**src/rtl/keypad_conditioner.sv**
```systemverilog
// Button front end: synchronise, debounce, detect presses and arbitrate them into
// one-hot, single-cycle pulses for the door FSM.
module keypad_conditioner #(
    parameter int NUM_BTN         = 4,
    parameter int SYNC_STAGES     = 2,
    parameter int DEBOUNCE_CYCLES = 8
) (
    input  logic               clk,
    input  logic               reset_n,
    input  logic [NUM_BTN-1:0] btn_raw,
    output logic [NUM_BTN-1:0] btn_pulse,
    output logic [NUM_BTN-1:0] btn_held,
    output logic               multi_press,
    output logic               activity
);

    localparam int            CW     = $clog2(DEBOUNCE_CYCLES) + 1;
    localparam logic [CW-1:0] CNT_TC = CW'(DEBOUNCE_CYCLES - 1);

    logic [NUM_BTN-1:0] sync_q [SYNC_STAGES];
    logic [NUM_BTN-1:0] sync_s;

    logic [CW-1:0]      cnt_q  [NUM_BTN];
    logic [CW-1:0]      cnt_d  [NUM_BTN];
    logic [NUM_BTN-1:0] held_q, held_d;
    logic [NUM_BTN-1:0] rise;

    logic [NUM_BTN-1:0] pulse_q, pulse_d;
    logic               multi_q, multi_d;
    logic               act_q, act_d;

    always_ff @(posedge clk or negedge reset_n) begin
        if (!reset_n) begin
            for (int j = 0; j < SYNC_STAGES; j++) begin
                sync_q[j] <= '0;
            end
        end else begin
            sync_q[0] <= btn_raw;
            for (int j = 1; j < SYNC_STAGES; j++) begin
                sync_q[j] <= sync_q[j-1];
            end
        end
    end

    assign sync_s = sync_q[SYNC_STAGES-1];

    // Any sample equal to the held level clears the count, so a glitch restarts it.
    always_comb begin
        held_d = held_q;
        rise   = '0;
        for (int i = 0; i < NUM_BTN; i++) begin
            cnt_d[i] = '0;
            if (sync_s[i] != held_q[i]) begin
                if (cnt_q[i] == CNT_TC) begin
                    held_d[i] = sync_s[i];
                    rise[i]   = sync_s[i];
                end else begin
                    cnt_d[i] = cnt_q[i] + CW'(1);
                end
            end
        end
    end

    // A press is accepted only when it is the sole rise and nothing else is already held.
    always_comb begin
        pulse_d = '0;
        multi_d = 1'b0;
        if (rise != '0) begin
            if ($onehot(rise) && (held_q == '0)) begin
                pulse_d = rise;
            end else begin
                multi_d = 1'b1;
            end
        end
    end

    assign act_d = |held_d;

    always_ff @(posedge clk or negedge reset_n) begin
        if (!reset_n) begin
            for (int i = 0; i < NUM_BTN; i++) begin
                cnt_q[i] <= '0;
            end
            held_q  <= '0;
            pulse_q <= '0;
            multi_q <= 1'b0;
            act_q   <= 1'b0;
        end else begin
            for (int i = 0; i < NUM_BTN; i++) begin
                cnt_q[i] <= cnt_d[i];
            end
            held_q  <= held_d;
            pulse_q <= pulse_d;
            multi_q <= multi_d;
            act_q   <= act_d;
        end
    end

    assign btn_pulse   = pulse_q;
    assign btn_held    = held_q;
    assign multi_press = multi_q;
    assign activity    = act_q;

endmodule

```
**config.mk**
```make
export PLATFORM = ihp-sg13g2
export DESIGN_NAME = keypad_conditioner
export DESIGN_NICKNAME = d
export VERILOG_FILES = /design/src/rtl/keypad_conditioner.sv
export SDC_FILE = /design/constraint.sdc
export NUM_CORES = 1
export LEC_CHECK = 0
export BUFFER_PORTS_ARGS = -buffer_cell sg13g2_buf_2
export CORE_MARGIN = 20
export CORE_UTILIZATION = 29
export CTS_BUF_LIST = sg13g2_buf_4 sg13g2_buf_8
export CTS_CLUSTER_SIZE = 4
export DETAILED_ROUTE_END_ITERATION = 12
export PLACE_DENSITY_LB_ADDON = 0.2
export SETUP_SLACK_MARGIN = 0.05
export SYNTH_ARGS = -nofsm -noshare
export SYNTH_HDL_FRONTEND = slang
export SYNTH_SLANG_ARGS = --single-unit
```
**constraint.sdc**
```tcl
create_clock -name clk -period 1 [get_ports clk]
set_input_delay 0.1 -clock clk [delete_from_list [all_inputs] [get_ports clk]]
set_output_delay 0.1 -clock clk [all_outputs]
set_load 0.05 [all_outputs]
```
### Word level (Yosys, flattened, before mapping)

Index checks and enable logic that the tools add are counted.

| operators by class | value |
|---|---|
| $add $sub $neg | 7 |
| equal/unequal tests | 9 |
| mux-type cells | 28 |
| reductions and logical operators | 4 |

Operators by type and width:

| operator | count |
|---|---|
| 4-bit 2-to-1 mux | 10 |
| 1-bit 2-to-1 mux | 18 |
| 4-bit by 1-bit adder with 4-bit output (second input constant) | 4 |
| 4-bit by 3-bit equality test with 1-bit output (second input constant) | 4 |
| 1-bit by 1-bit adder with 2-bit output | 2 |
| 4-bit logical NOT | 1 |
| 1-bit inequality test | 4 |
| 4-bit nonzero test | 1 |
| 4-bit OR reduction | 1 |
| 2-bit by 2-bit adder with 3-bit output | 1 |
| 3-bit by 1-bit equality test with 1-bit output (second input constant) | 1 |
| 1-bit logical AND | 1 |

| storage, ports and cells | value |
|---|---|
| register bits | 34 |
| input port bits | 6 |
| output and inout bits | 10 |

### Depth between registers and ports, before layout

Gate-level depths: netlist of run 1.

| logic depth | value |
|---|---|
| word-level depth | 9 |
| gate-level depth with buffers | 6 |

### Worst setup path after synthesis of run 1

OpenSTA, ideal clock, no wires.

| timing | value |
|---|---|
| path kind | flip-flop to flip-flop |
| from | register held_q[1], in the netlist btn_held[1] |
| to | register multi_q, in the netlist multi_press |
| setup time | 0.125 ns |
| arrival | 0.832 ns |
| slack | 0.043 ns |
| stages on the path, launching flop included | 6 |
| cell sequence | dfrbpq_1 > or4_1 > buf_4 > o21ai_1 > nand2_1 > a21oi_1 |

| on the way | value |
|---|---|
| word-level cells in the longest chain between the ends | 8 |

RTL lines:

| what | line | source |
|---|---|---|
| start, declared | 25 | `logic [NUM_BTN-1:0] held_q, held_d;` |
| start signal, assigned | 92 | `held_q <= held_d;` |
| 1-bit inequality test | 53 | `if (sync_s[i] != held_q[i]) begin` |
| 1-bit 2-to-1 mux | 53 |  |
| 1-bit by 1-bit adder with 2-bit output (not written as such) | 69 | `if ($onehot(rise) && (held_q == '0)) begin` |
| 2-bit by 2-bit adder with 3-bit output (not written as such) | 69 |  |
| 3-bit by 1-bit equality test with 1-bit output | 69 |  |
| 1-bit logical AND | 69 |  |
| 1-bit 2-to-1 mux | 69 |  |
| 1-bit 2-to-1 mux (*) | 68 | `if (rise != '0) begin` |
| named net multi_d | 29 | `logic multi_q, multi_d;` |
| end signal, assigned | 94 | `multi_q <= multi_d;` |
| end, declared | 29 |  |

Mark *: on every way through the listed nets, which the timed path passes. The rest lies on a longest branch.

### Worst setup path after layout of run 1

| timing | value |
|---|---|
| from | register cnt_q[10] (netlist name) |
| to | register act_q, in the netlist activity |

| on the way | value |
|---|---|
| word-level cells in the longest chain between the ends | 4 |

RTL lines:

| what | line | source |
|---|---|---|
| start, declared | 23 | `logic [CW-1:0] cnt_q [NUM_BTN];` |
| start signal, assigned by index | 90 | `cnt_q[i] <= cnt_d[i];` |
| 4-bit by 3-bit equality test with 1-bit output | 54 | `if (cnt_q[i] == CNT_TC) begin` |
| 1-bit 2-to-1 mux | 54 |  |
| 1-bit 2-to-1 mux | 53 |  |
| named net held_d[1] | 25 |  |
| 4-bit OR reduction | 77 | `assign act_d = \|held_d;` |
| named net act_d | 30 | `logic act_q, act_d;` |
| end signal, assigned | 95 | `act_q <= act_d;` |
| end, declared | 30 |  |

The timed path passes the listed nets, and every way through them passes these cells.

==> results of run 1 <==
==> per-layer routing <==
layer | vias to the layer above | share of wire | track usage
Metal3 | 7 | 0.45 | 0.05317
Metal2 | 409 | 0.54 | 0.08191
Metal1 | 499 | - | -
Metal4 | 0 | 0.016 | 0
Metal5 | - | 0 | 0
==> cell type report <==
cell class	count	share of cell area
Sequential cell	34	0.5615
Clock buffer	9	0.04343
Multi-Input combinational cell	69	0.2425
Clock inverter	6	0.01086
Inverter	5	0.009047
Timing Repair Buffer	45	0.1327
==> metrics by stage <==
stage,worst slack [ns],hold WS [ns],area (sq um),std cells,total power [uW]
2_1_floorplan,0.08988,0.1322,2422,109,2900
3_3_place_gp,0.04868,0.1845,2602,131,3086
3_5_place_dp,0.04004,0.1886,2602,131,3107
4_1_cts,0.03177,0.1321,2865,154,3819
5_1_grt,0.01747,0.1232,3008,168,4081
6_report,0.07909,0.1371,3008,168,3900
==> cells in the mapped netlist (all sizes together) <==
cell type	instances
dfrbpq	34
nor2	23
nand2	10
xnor2	8
nand3	7
inv	5
mux2	4
nor4	4
xor2	4
or4	3
a21oi	2
nand2b	2
buf	1
nor3	1
o21ai	1
==> worst max-delay path: cells and delay by family, from the launching register on <==
kind | cells | cell delay (ns)
buf+inv | 1 | 0.10
flops | 1 | 0.20
mux | 1 | 0.17
simple gates | 3 | 0.35
==> where the power goes <==
| part | switching (uW) | total [uW] | internal (uW) |
|---|---|---|---|
| registers | 150 | 2410 | 2260 |
| logic | 465 | 816 | 350 |
| clock network | 330 | 677 | 347 |
==> sequential cells by signal (all words and copies together), names as in the netlist <==
name	flops
sync_s	4
activity	1
multi_press	1
btn_held	4
sync_q	4
cnt_q	16
btn_pulse	4
==> worst min-delay path by stage <==
stage,start,endpoint,cells past startpoint
final,reset_n,cnt_q[4]$_DFF_PN0_,1
after global routing,reset_n,cnt_q[4]$_DFF_PN0_,1
after CTS,reset_n,cnt_q[4]$_DFF_PN0_,1
after detailed placement,sync_q[6]$_DFF_PN0_,sync_s[2]$_DFF_PN0_,0
after global placement,sync_q[4]$_DFF_PN0_,sync_s[0]$_DFF_PN0_,0
after floorplan,btn_raw[0],sync_q[4]$_DFF_PN0_,0
==> cell families (layout without fill, tap and decap cells) <==
logic type             count (synthesis)  in the layout  share of synthesized area
AO/OA/AOI/OAI                          3              3                    0.01124
XOR/XNOR                              12             12                    0.07196
buffers and inverters                  6             65                    0.01724
flip-flops                            34             34                     0.6882
multiplexers                           4              4                    0.02999
AND/OR/NAND/NOR                       50             50                     0.1814
==> timing repair <==
item	CTS	global route
hold endpoints to repair	4	0
hold buffers	4	0
pin swaps	3	7
resized for setup	2	18
setup buffers	4	14
setup endpoints to repair	4	6
==> cells in the final DEF (no fill, tap or decap), types with 3 or more instances in the layout <==
master          n
buf_1          21
buf_2          20
buf_4           9
dfrbpq_1       21
dfrbpq_2       13
dlygate4sd3_1   4
inv_1          11
mux2_1          4
nand2_1        10
nand3_1         7
nor2_1         20
nor2_2          3
or4_1           3
xnor2_1         8
xor2_1          4
==> impl_metrics.csv, run 1 <==
group,metric,value,unit
detailed_routing,metal4_length,60,microns
flow_run,max-cap-violations,0,
synth,synth_seq_area_share,0.6882,
synth,ys_seq_elements,34,
floorplanning,dieArea,17250,sq um
synth,yosysWarningCount,1,
cts,root_buffer,"buf_4",
global_route,grt_max_degree,9,
detailed_routing,vias,915,
detailed_routing,ant_nets,0,
finish,final_util,0.3814,
global_route,grt_pass1_vias,957,
timing,hold_viol,0,
setup_path,cp_max_fo,2,
floorplanning,fp.dieW,131.4,microns
setup_path,rr_worst_depth,5,
global_route,grt_remaining_overflow,0,
finish,multi_input_area,729.4,sq um
finish,seq_area,1689,sq um
detailed_routing,drt_iter0_drc,20,
detailed_routing,vias_per_cell,5.446,
timing,finalSetupViolations,0,
pwr,p_leak,0.3176,uW
synth,synth_top_area_cell,"dfrbpq_1",
setup_path,r2r_slack,0.08,ns
synth,synth_area,2420,sq um
finish,nNetsFinal,170,
floorplanning,fp.dieH,131.4,microns
detailed_routing,wirelength,3815,microns
floorplanning,coreArea,7887,sq um
timing,drv_fanout,0,
cts,cts_buffers,9,
setup_path,startpoint_type,"register",
cts,clock_path_buffers,2,
floorplanning,start_util,0.3069,
cts,insertion_delay,0.22,ns
cts,cts.sinks,34,
timing,slew_headroom,0.9089,
timing,worstMarginPinSlew,0.2284,ns
setup_path,cp_cell_sequence,"nand3_1 -> buf_1 -> nor2_2 -> mux2_1 -> or4_1",
finish,antenna_cells,0,
synth,avgSynthCellArea,22.21,sq um
floorplanning,top_level_ports,16,
cts,cts.clk_slew.worst_paths,0.04,ns
synth,synthTopCellsByArea,"dfrbpq_1 69%, nor2_1 6.9%, xnor2_1 4.8%, mux2_1 3.0%, nand2_1 3.0%",
place,port_buffers,15,
timing,post-route-min-period,0.9209,ns
setup_path,critical-path-slowest-cell,"dfrbpq_2",
cts,htree_levels,3,
pwr,powerDensity,1296,nW/um^2
setup_path,critPathCaptureType,"register",
setup_path,critPathLaunch,"cnt_q[10]$_DFF_PN0_",
detailed_routing,drcViolationCount,0,
status,status,"finished clean",
floorplanning,row_count,23,
detailed_routing,metal2_length,2048,microns
detailed_routing,metal3_length,1707,microns
timing,fmax,1.086,GHz
global_route,grt_use_total,0.03289,
setup_path,slowest_delay,0.20,ns
cts,cts_tree,"built",
setup_path,r2r_start,"cnt_q[10]$_DFF_PN0_",
global_route,grt_pass1_wl,5889,microns
setup_path,worst-endpoint-arrival,1.03,ns
worst_hold_path,hp-class,"in -> async",
place,gp_congestion,0.4779,
setup_path,crit_required,1.11,ns
setup_path,path_class,"reg -> reg",
global_route,antenna_found_initial,0,
synth,synth_top_area_share,0.6882,
synth,synthCells,109,
setup_path,endpoint,"activity$_DFF_PN0_",
finish,drive_gt1_frac,0.2857,
pwr,peakVddDrop,6316,uV
timing,setup_tns,0,ns
synth,netlist-cell-type-count,16,
place,dp_hpwl,2624,microns
timing,rsz0062_at_grt,"true",
timing,clock_skew,0.003537,ns
finish,fillers,504,
detailed_routing,wl_per_cell,22.71,microns
setup_path,worstReg2RegEnd,"activity$_DFF_PN0_",
finish,syn2layout_area_growth,24.29,%
timing,slew_viol_final,0,
timing,finalCritPeriodShare,0.9209,
synth,syn_nets,115,
detailed_routing,drt_pass1_iterations,4,
floorplanning,taps,0,
Power figures use the tool's default switching activity.
==> run 2, diff against run 1 <==
Settings changed: CORE_MARGIN 20 to 30, CORE_UTILIZATION 29 to 36.
==> run 2 against run 1 <==
Net effect: clock skew is 0.0018 ns higher; core utilization is 7.9 points higher; critical endpoint is now multi_press$_DFF_PN0_; highest routed layer unchanged; cell count is 4.8% lower.
==> impl_metrics.csv, run 2 (synthesis results as in run 1) <==
group,metric,value,unit
floorplanning,start_util,0.3737,
place,dp_hpwl,2572,microns
finish,syn2layout_area_growth,23.16,%
floorplanning,fp.dieH,142.0,microns
timing,hold_viol,0,
floorplanning,row_count,21,
cts,cts_buffers,9,
setup_path,cp_max_fo,5,
global_route,grt_max_degree,9,
timing,fmax,1.065,GHz
timing,finalWorstSetupSlack,0.06132,ns
global_route,grt_use_total,0.02556,
floorplanning,dieArea,20160,sq um
setup_path,critPathCaptureType,"register",
setup_path,path_class,"reg -> reg",
cts,insertion_delay,0.22,ns
timing,finalCritPeriodShare,0.9387,
finish,fin_cells,160,
setup_path,worstReg2RegEnd,"multi_press$_DFF_PN0_",
cts,cts_tree,"built",
cts,root_buffer,"buf_4",
floorplanning,fp.dieW,142.0,microns
finish,regMostFlops,"cnt_q",
place,dp.cells,131,
timing,finalSetupViolations,0,
setup_path,worst-endpoint-arrival,1.04,ns
floorplanning,top_level_ports,16,
place,port_buffers,15,
floorplanning,coreArea,6477,sq um
floorplanning,taps,0,
pwr,peakVddDrop,8629,uV
setup_path,r2r_start,"btn_held[3]$_DFF_PN0_",
cts,cts.sinks,34,
finish,drive_gt1_frac,0.2875,
setup_path,r2r_slack,0.06,ns
detailed_routing,wl_per_cell,22.93,microns
detailed_routing,vias_per_cell,5.644,
setup_path,startpoint_type,"register",
place,place_ws,0.03534,ns
detailed_routing,drcViolationCount,0,
setup_path,crit_required,1.10,ns
place,gp_congestion,0.4770,
detailed_routing,drt_pass1_iterations,4,
detailed_routing,drt_iter0_drc,47,
finish,final_cell_mix,"25 x dfrbpq_1, 21 x nor2_1, 20 x buf_2",
global_route,grt_pass1_vias,870,
finish,antenna_cells,0,
status,status,"finished clean",
timing,drv_fanout,0,
detailed_routing,ant_nets,0,
worst_hold_path,hp-class,"in -> async",
timing,slew_headroom,0.9010,
cts,cts.clk_slew.worst_paths,0.04,ns
timing,post-route-min-period,0.9387,ns
timing,rsz0062_at_grt,"true",
finish,largest_reg_flops,16,
global_route,antenna_found_initial,0,
detailed_routing,wirelength,3669,microns
detailed_routing,vias,903,
timing,clock_skew,0.005307,ns
setup_path,rr_worst_depth,5,
timing,worstMarginPinSlew,0.2482,ns
pwr,p_leak,0.2344,uW
timing,slew_viol_final,0,
global_route,grt_pass1_wl,5335,microns
finish,nNetsFinal,161,
flow_run,max-cap-violations,0,
cts,htree_levels,3,
global_route,grt_remaining_overflow,0,
cts,clock_path_buffers,2,
finish,final_common_cell,"dfrbpq_1",
pwr,powerDensity,1304,nW/um^2
run 2: cell types whose count changed in the layout (fill, tap and decap cells not counted), moves of 2 or more:
cell      change
buf_1        -11
dfrbpq_1      +4
dfrbpq_2      -4
buf_8         +2
run 2: critical path, stage by stage, from the launching register on:
cell	delay, ns
dfrbpq_1	0.23
nor4_2	0.27
buf_1	0.13
nand3_1	0.08
a21oi_1	0.08
a21oi_1	0.04
run 2: layout make-up:
| type | instances | area (sq um) |
|---|---|---|
| clock inverters | 7 | 38.10 |
| multi-input cells | 69 | 736.6 |
| repair buffers | 36 | 366.5 |
| fillers | 381 | 3496 |
| clock buffers | 9 | 130.6 |
| inverters | 5 | 27.22 |
| flip-flops and latches | 34 | 1682 |
run 2: worst max path at each step:
stage,startpoint,to,cells past startpoint
2_1_floorplan,btn_held[3]$_DFF_PN0_,btn_pulse[0]$_DFF_PN0_,3
3_3_place_gp,cnt_q[5]$_DFF_PN0_,activity$_DFF_PN0_,4
3_5_place_dp,cnt_q[4]$_DFF_PN0_,activity$_DFF_PN0_,4
4_1_cts,cnt_q[9]$_DFF_PN0_,multi_press$_DFF_PN0_,6
5_1_grt,cnt_q[14]$_DFF_PN0_,btn_pulse[0]$_DFF_PN0_,3
6_report,btn_held[3]$_DFF_PN0_,multi_press$_DFF_PN0_,5
run 2: through the flow:
stage / TNS, ns / util / total power [uW] / hold WS, ns / area, sq um
after global placement: 0 / 0.4045 / 3092 / 0.1846 / 2620
final: 0 / 0.4602 / 3888 / 0.09002 / 2981
after CTS: 0 / 0.4429 / 3803 / 0.08511 / 2869
after floorplan: 0 / - / 2900 / 0.1322 / 2422
after detailed placement: 0 / 0.4045 / 3115 / 0.1842 / 2620
after global routing: -0.02524 / 0.4602 / 4048 / 0.06936 / 2981
run 2: what timing repair did:
action / 4_1_cts / 5_1_grt
pin swaps: 2 / 8
hold buffers: 4 / 0
gates resized for setup: 0 / 17
endpoints found under the hold margin: 4 / 0
setup buffers: 2 / 7
setup endpoints to repair: 2 / 6
run 2: layer usage:
metal | routed length (microns) | vias to the layer above | part of all wire | global-route usage
Metal3 | 1728 | 21 | 0.47 | 0.04574
Metal1 | - | 484 | - | -
Metal2 | 1836 | 398 | 0.50 | 0.05764
Metal4 | 104 | 0 | 0.028 | 0
Metal5 | 0 | - | 0 | 0
run 2: power breakdown:
part | switching [uW] | total [uW] | internal (uW)
clock | 324 | 675 | 350
combinational | 453 | 795 | 342
sequential | 169 | 2420 | 2250
==> run 3, diff against run 2 <==
Settings changed: CELL_PAD_IN_SITES_DETAIL_PLACEMENT set to 1, CELL_PAD_IN_SITES_GLOBAL_PLACEMENT set to 1.
==> run 3 against run 2 <==
Net effect: power barely moved; via count fell by 3.1%; non-clock buffer count is 2 higher; die area is the same; critical path type unchanged; sequential cell count stayed put; first-iteration DRC count down 36%; critical endpoint is now btn_pulse[3]$_DFF_PN0_; worst hold slack improved by 0.030 ns; largest cell class unchanged; critical path depth is 1 higher; clock skew increased by 0.0029 ns.
==> impl_metrics.csv, run 3 (synthesis results as in run 1) <==
group,metric,value,unit
status,status,"finished clean",
detailed_routing,wl_per_cell,24.93,microns
setup_path,crit_required,1.10,ns
floorplanning,start_util,0.3737,
floorplanning,taps,0,
global_route,grt_remaining_overflow,0,
place,gp_congestion,0.4788,
cts,insertion_delay,0.23,ns
timing,worstMarginPinSlew,0.2317,ns
global_route,grt_use_total,0.02877,
timing,clock_skew,0.008249,ns
cts,cts.clk_slew.worst_paths,0.04,ns
floorplanning,top_level_ports,16,
finish,antenna_cells,0,
finish,drive_gt1_frac,0.2981,
setup_path,cp_max_fo,5,
detailed_routing,drt_pass1_iterations,4,
finish,largest_reg_flops,16,
global_route,antenna_found_initial,0,
setup_path,path_class,"reg -> reg",
finish,seq_area,1684,sq um
cts,root_buffer,"buf_4",
place,port_buffers,15,
global_route,grt_use_metal3,0.04486,
setup_path,slowest_delay,0.19,ns
setup_path,critPathCaptureType,"register",
finish,final_util,0.4580,
setup_path,worst-endpoint-arrival,1.07,ns
timing,finalSetupViolations,0,
timing,slew_headroom,0.9076,
setup_path,critical-path-slowest-cell,"dfrbpq_2",
global_route,grt_max_degree,9,
timing,fmax,1.037,GHz
detailed_routing,drcViolationCount,0,
timing,drv_fanout,0,
finish,syn2layout_area_growth,22.56,%
setup_path,crit_buf_inv,2,
timing,holdWs,0.1199,ns
global_route,grt_pass1_wl,5997,microns
detailed_routing,ant_nets,0,
detailed_routing,vias_per_cell,5.435,
global_route,grt_use_metal2,0.07337,
global_route,metal4_usage,0,
detailed_routing,vias,875,
floorplanning,dieArea,20160,sq um
timing,hold_viol,0,
finish,fin_area,2967,sq um
worst_hold_path,hp-class,"in -> async",
cts,clock_path_buffers,2,
cts,cts_tree,"built",
setup_path,cp_cell_sequence,"nand3_1 -> buf_2 -> nor4_2 -> buf_2 -> nand3_1 -> nor2_1",
timing,slew_viol_final,0,
cts,cts_buffers,9,
global_route,top_usage_layer,"Metal2",
finish,multi_input_area,738.5,sq um
finish,regMostFlops,"cnt_q",
floorplanning,coreArea,6477,sq um
finish,fin_cells,161,
timing,post-route-min-period,0.9647,ns
place,place_area,2613,sq um
flow_run,max-cap-violations,0,
global_route,grt_pass1_vias,914,
place,dp.cells,132,
floorplanning,row_count,21,
cts,htree_levels,3,
timing,finalCritPeriodShare,0.9647,
finish,final_cell_mix,"24 x dfrbpq_1, 23 x buf_2, 22 x nor2_1",
detailed_routing,wirelength,4014,microns
pwr,powerDensity,1311,nW/um^2
pwr,p_leak,0.2215,uW
finish,final_common_cell,"dfrbpq_1",
timing,rsz0062_at_grt,"true",
timing,setup_tns,0,ns
floorplanning,fp.dieH,142.0,microns
setup_path,startpoint_type,"register",
cts,cts.sinks,34,
floorplanning,fp.dieW,142.0,microns
setup_path,crit_family,"simple AND/OR/NAND/NOR gates",
place,dp_hpwl,2754,microns
finish,fillers,434,
finish,nNetsFinal,163,
pwr,peakVddDrop,32570,uV
detailed_routing,drt_iter0_drc,30,
[run 3: cell types whose count changed in the layout (fill, tap and decap cells not counted), sizes merged]
cell  before  now
buf       41   43
inv       12   11
[run 3: worst paths after layout]
path                                startpoint  slack (ns)  cells past startpoint                      to
min reg2reg                sync_q[4]$_DFF_PN0_        0.19                      0     sync_s[0]$_DFF_PN0_
max reg2reg                 cnt_q[0]$_DFF_PN0_        0.04                      6  btn_pulse[3]$_DFF_PN0_
min in group clk           sync_q[4]$_DFF_PN0_        0.19                      0     sync_s[0]$_DFF_PN0_
max                         cnt_q[0]$_DFF_PN0_        0.04                      6  btn_pulse[3]$_DFF_PN0_
max in group asynchronous              reset_n        0.47                      3   btn_held[0]$_DFF_PN0_
min                                    reset_n        0.12                      1     sync_q[6]$_DFF_PN0_
[run 3: power breakdown]
| group | total [uW] | switching, uW | internal, uW |
|---|---|---|---|
| sequential | 2410 | 160 | 2250 |
| clock | 681 | 333 | 347 |
| combinational | 799 | 454 | 345 |
| total | 3890 | 947 | 2940 |
[run 3: what timing repair did]
| item | in CTS | in global routing |
|---|---|---|
| setup buffers | 5 | 5 |
| resized for setup | 3 | 14 |
| hold buffers | 4 | 0 |
| pin swaps | 5 | 7 |
| setup endpoints to repair | 2 | 6 |
| endpoints found under the hold margin | 4 | 0 |
[run 3: area by class of cell]
cell class	count	share of cell area
clock buffer	9	0.04404
clock inverter	6	0.01101
inverter	5	0.009174
multi-input combinational	69	0.2489
sequential	34	0.5676
timing repair buffer	38	0.1193
[run 3: worst register-to-register path, stage delays in order (launching register included)]
cell and delay, ns:
dfrbpq_2 0.19, nand3_1 0.10, buf_2 0.11, nor4_2 0.15
buf_2 0.14, nand3_1 0.09, nor2_1 0.07
[run 3: per-stage QoR]
| step | power, uW | setup WS, ns |
|---|---|---|
| global placement | 3093 | 0.07414 |
| finish | 3889 | 0.03533 |
| global route | 4078 | -0.03028 |
| detailed placement | 3125 | 0.01628 |
| CTS | 3841 | 0.04226 |
| floorplan | 2900 | 0.08988 |
[run 3: metal layers]
| metal | up-vias | wire length (microns) |
|---|---|---|
| Metal5 | - | 0 |
| Metal4 | 0 | 16 |
| Metal3 | 8 | 1684 |
| Metal2 | 380 | 2313 |
| Metal1 | 487 | - |
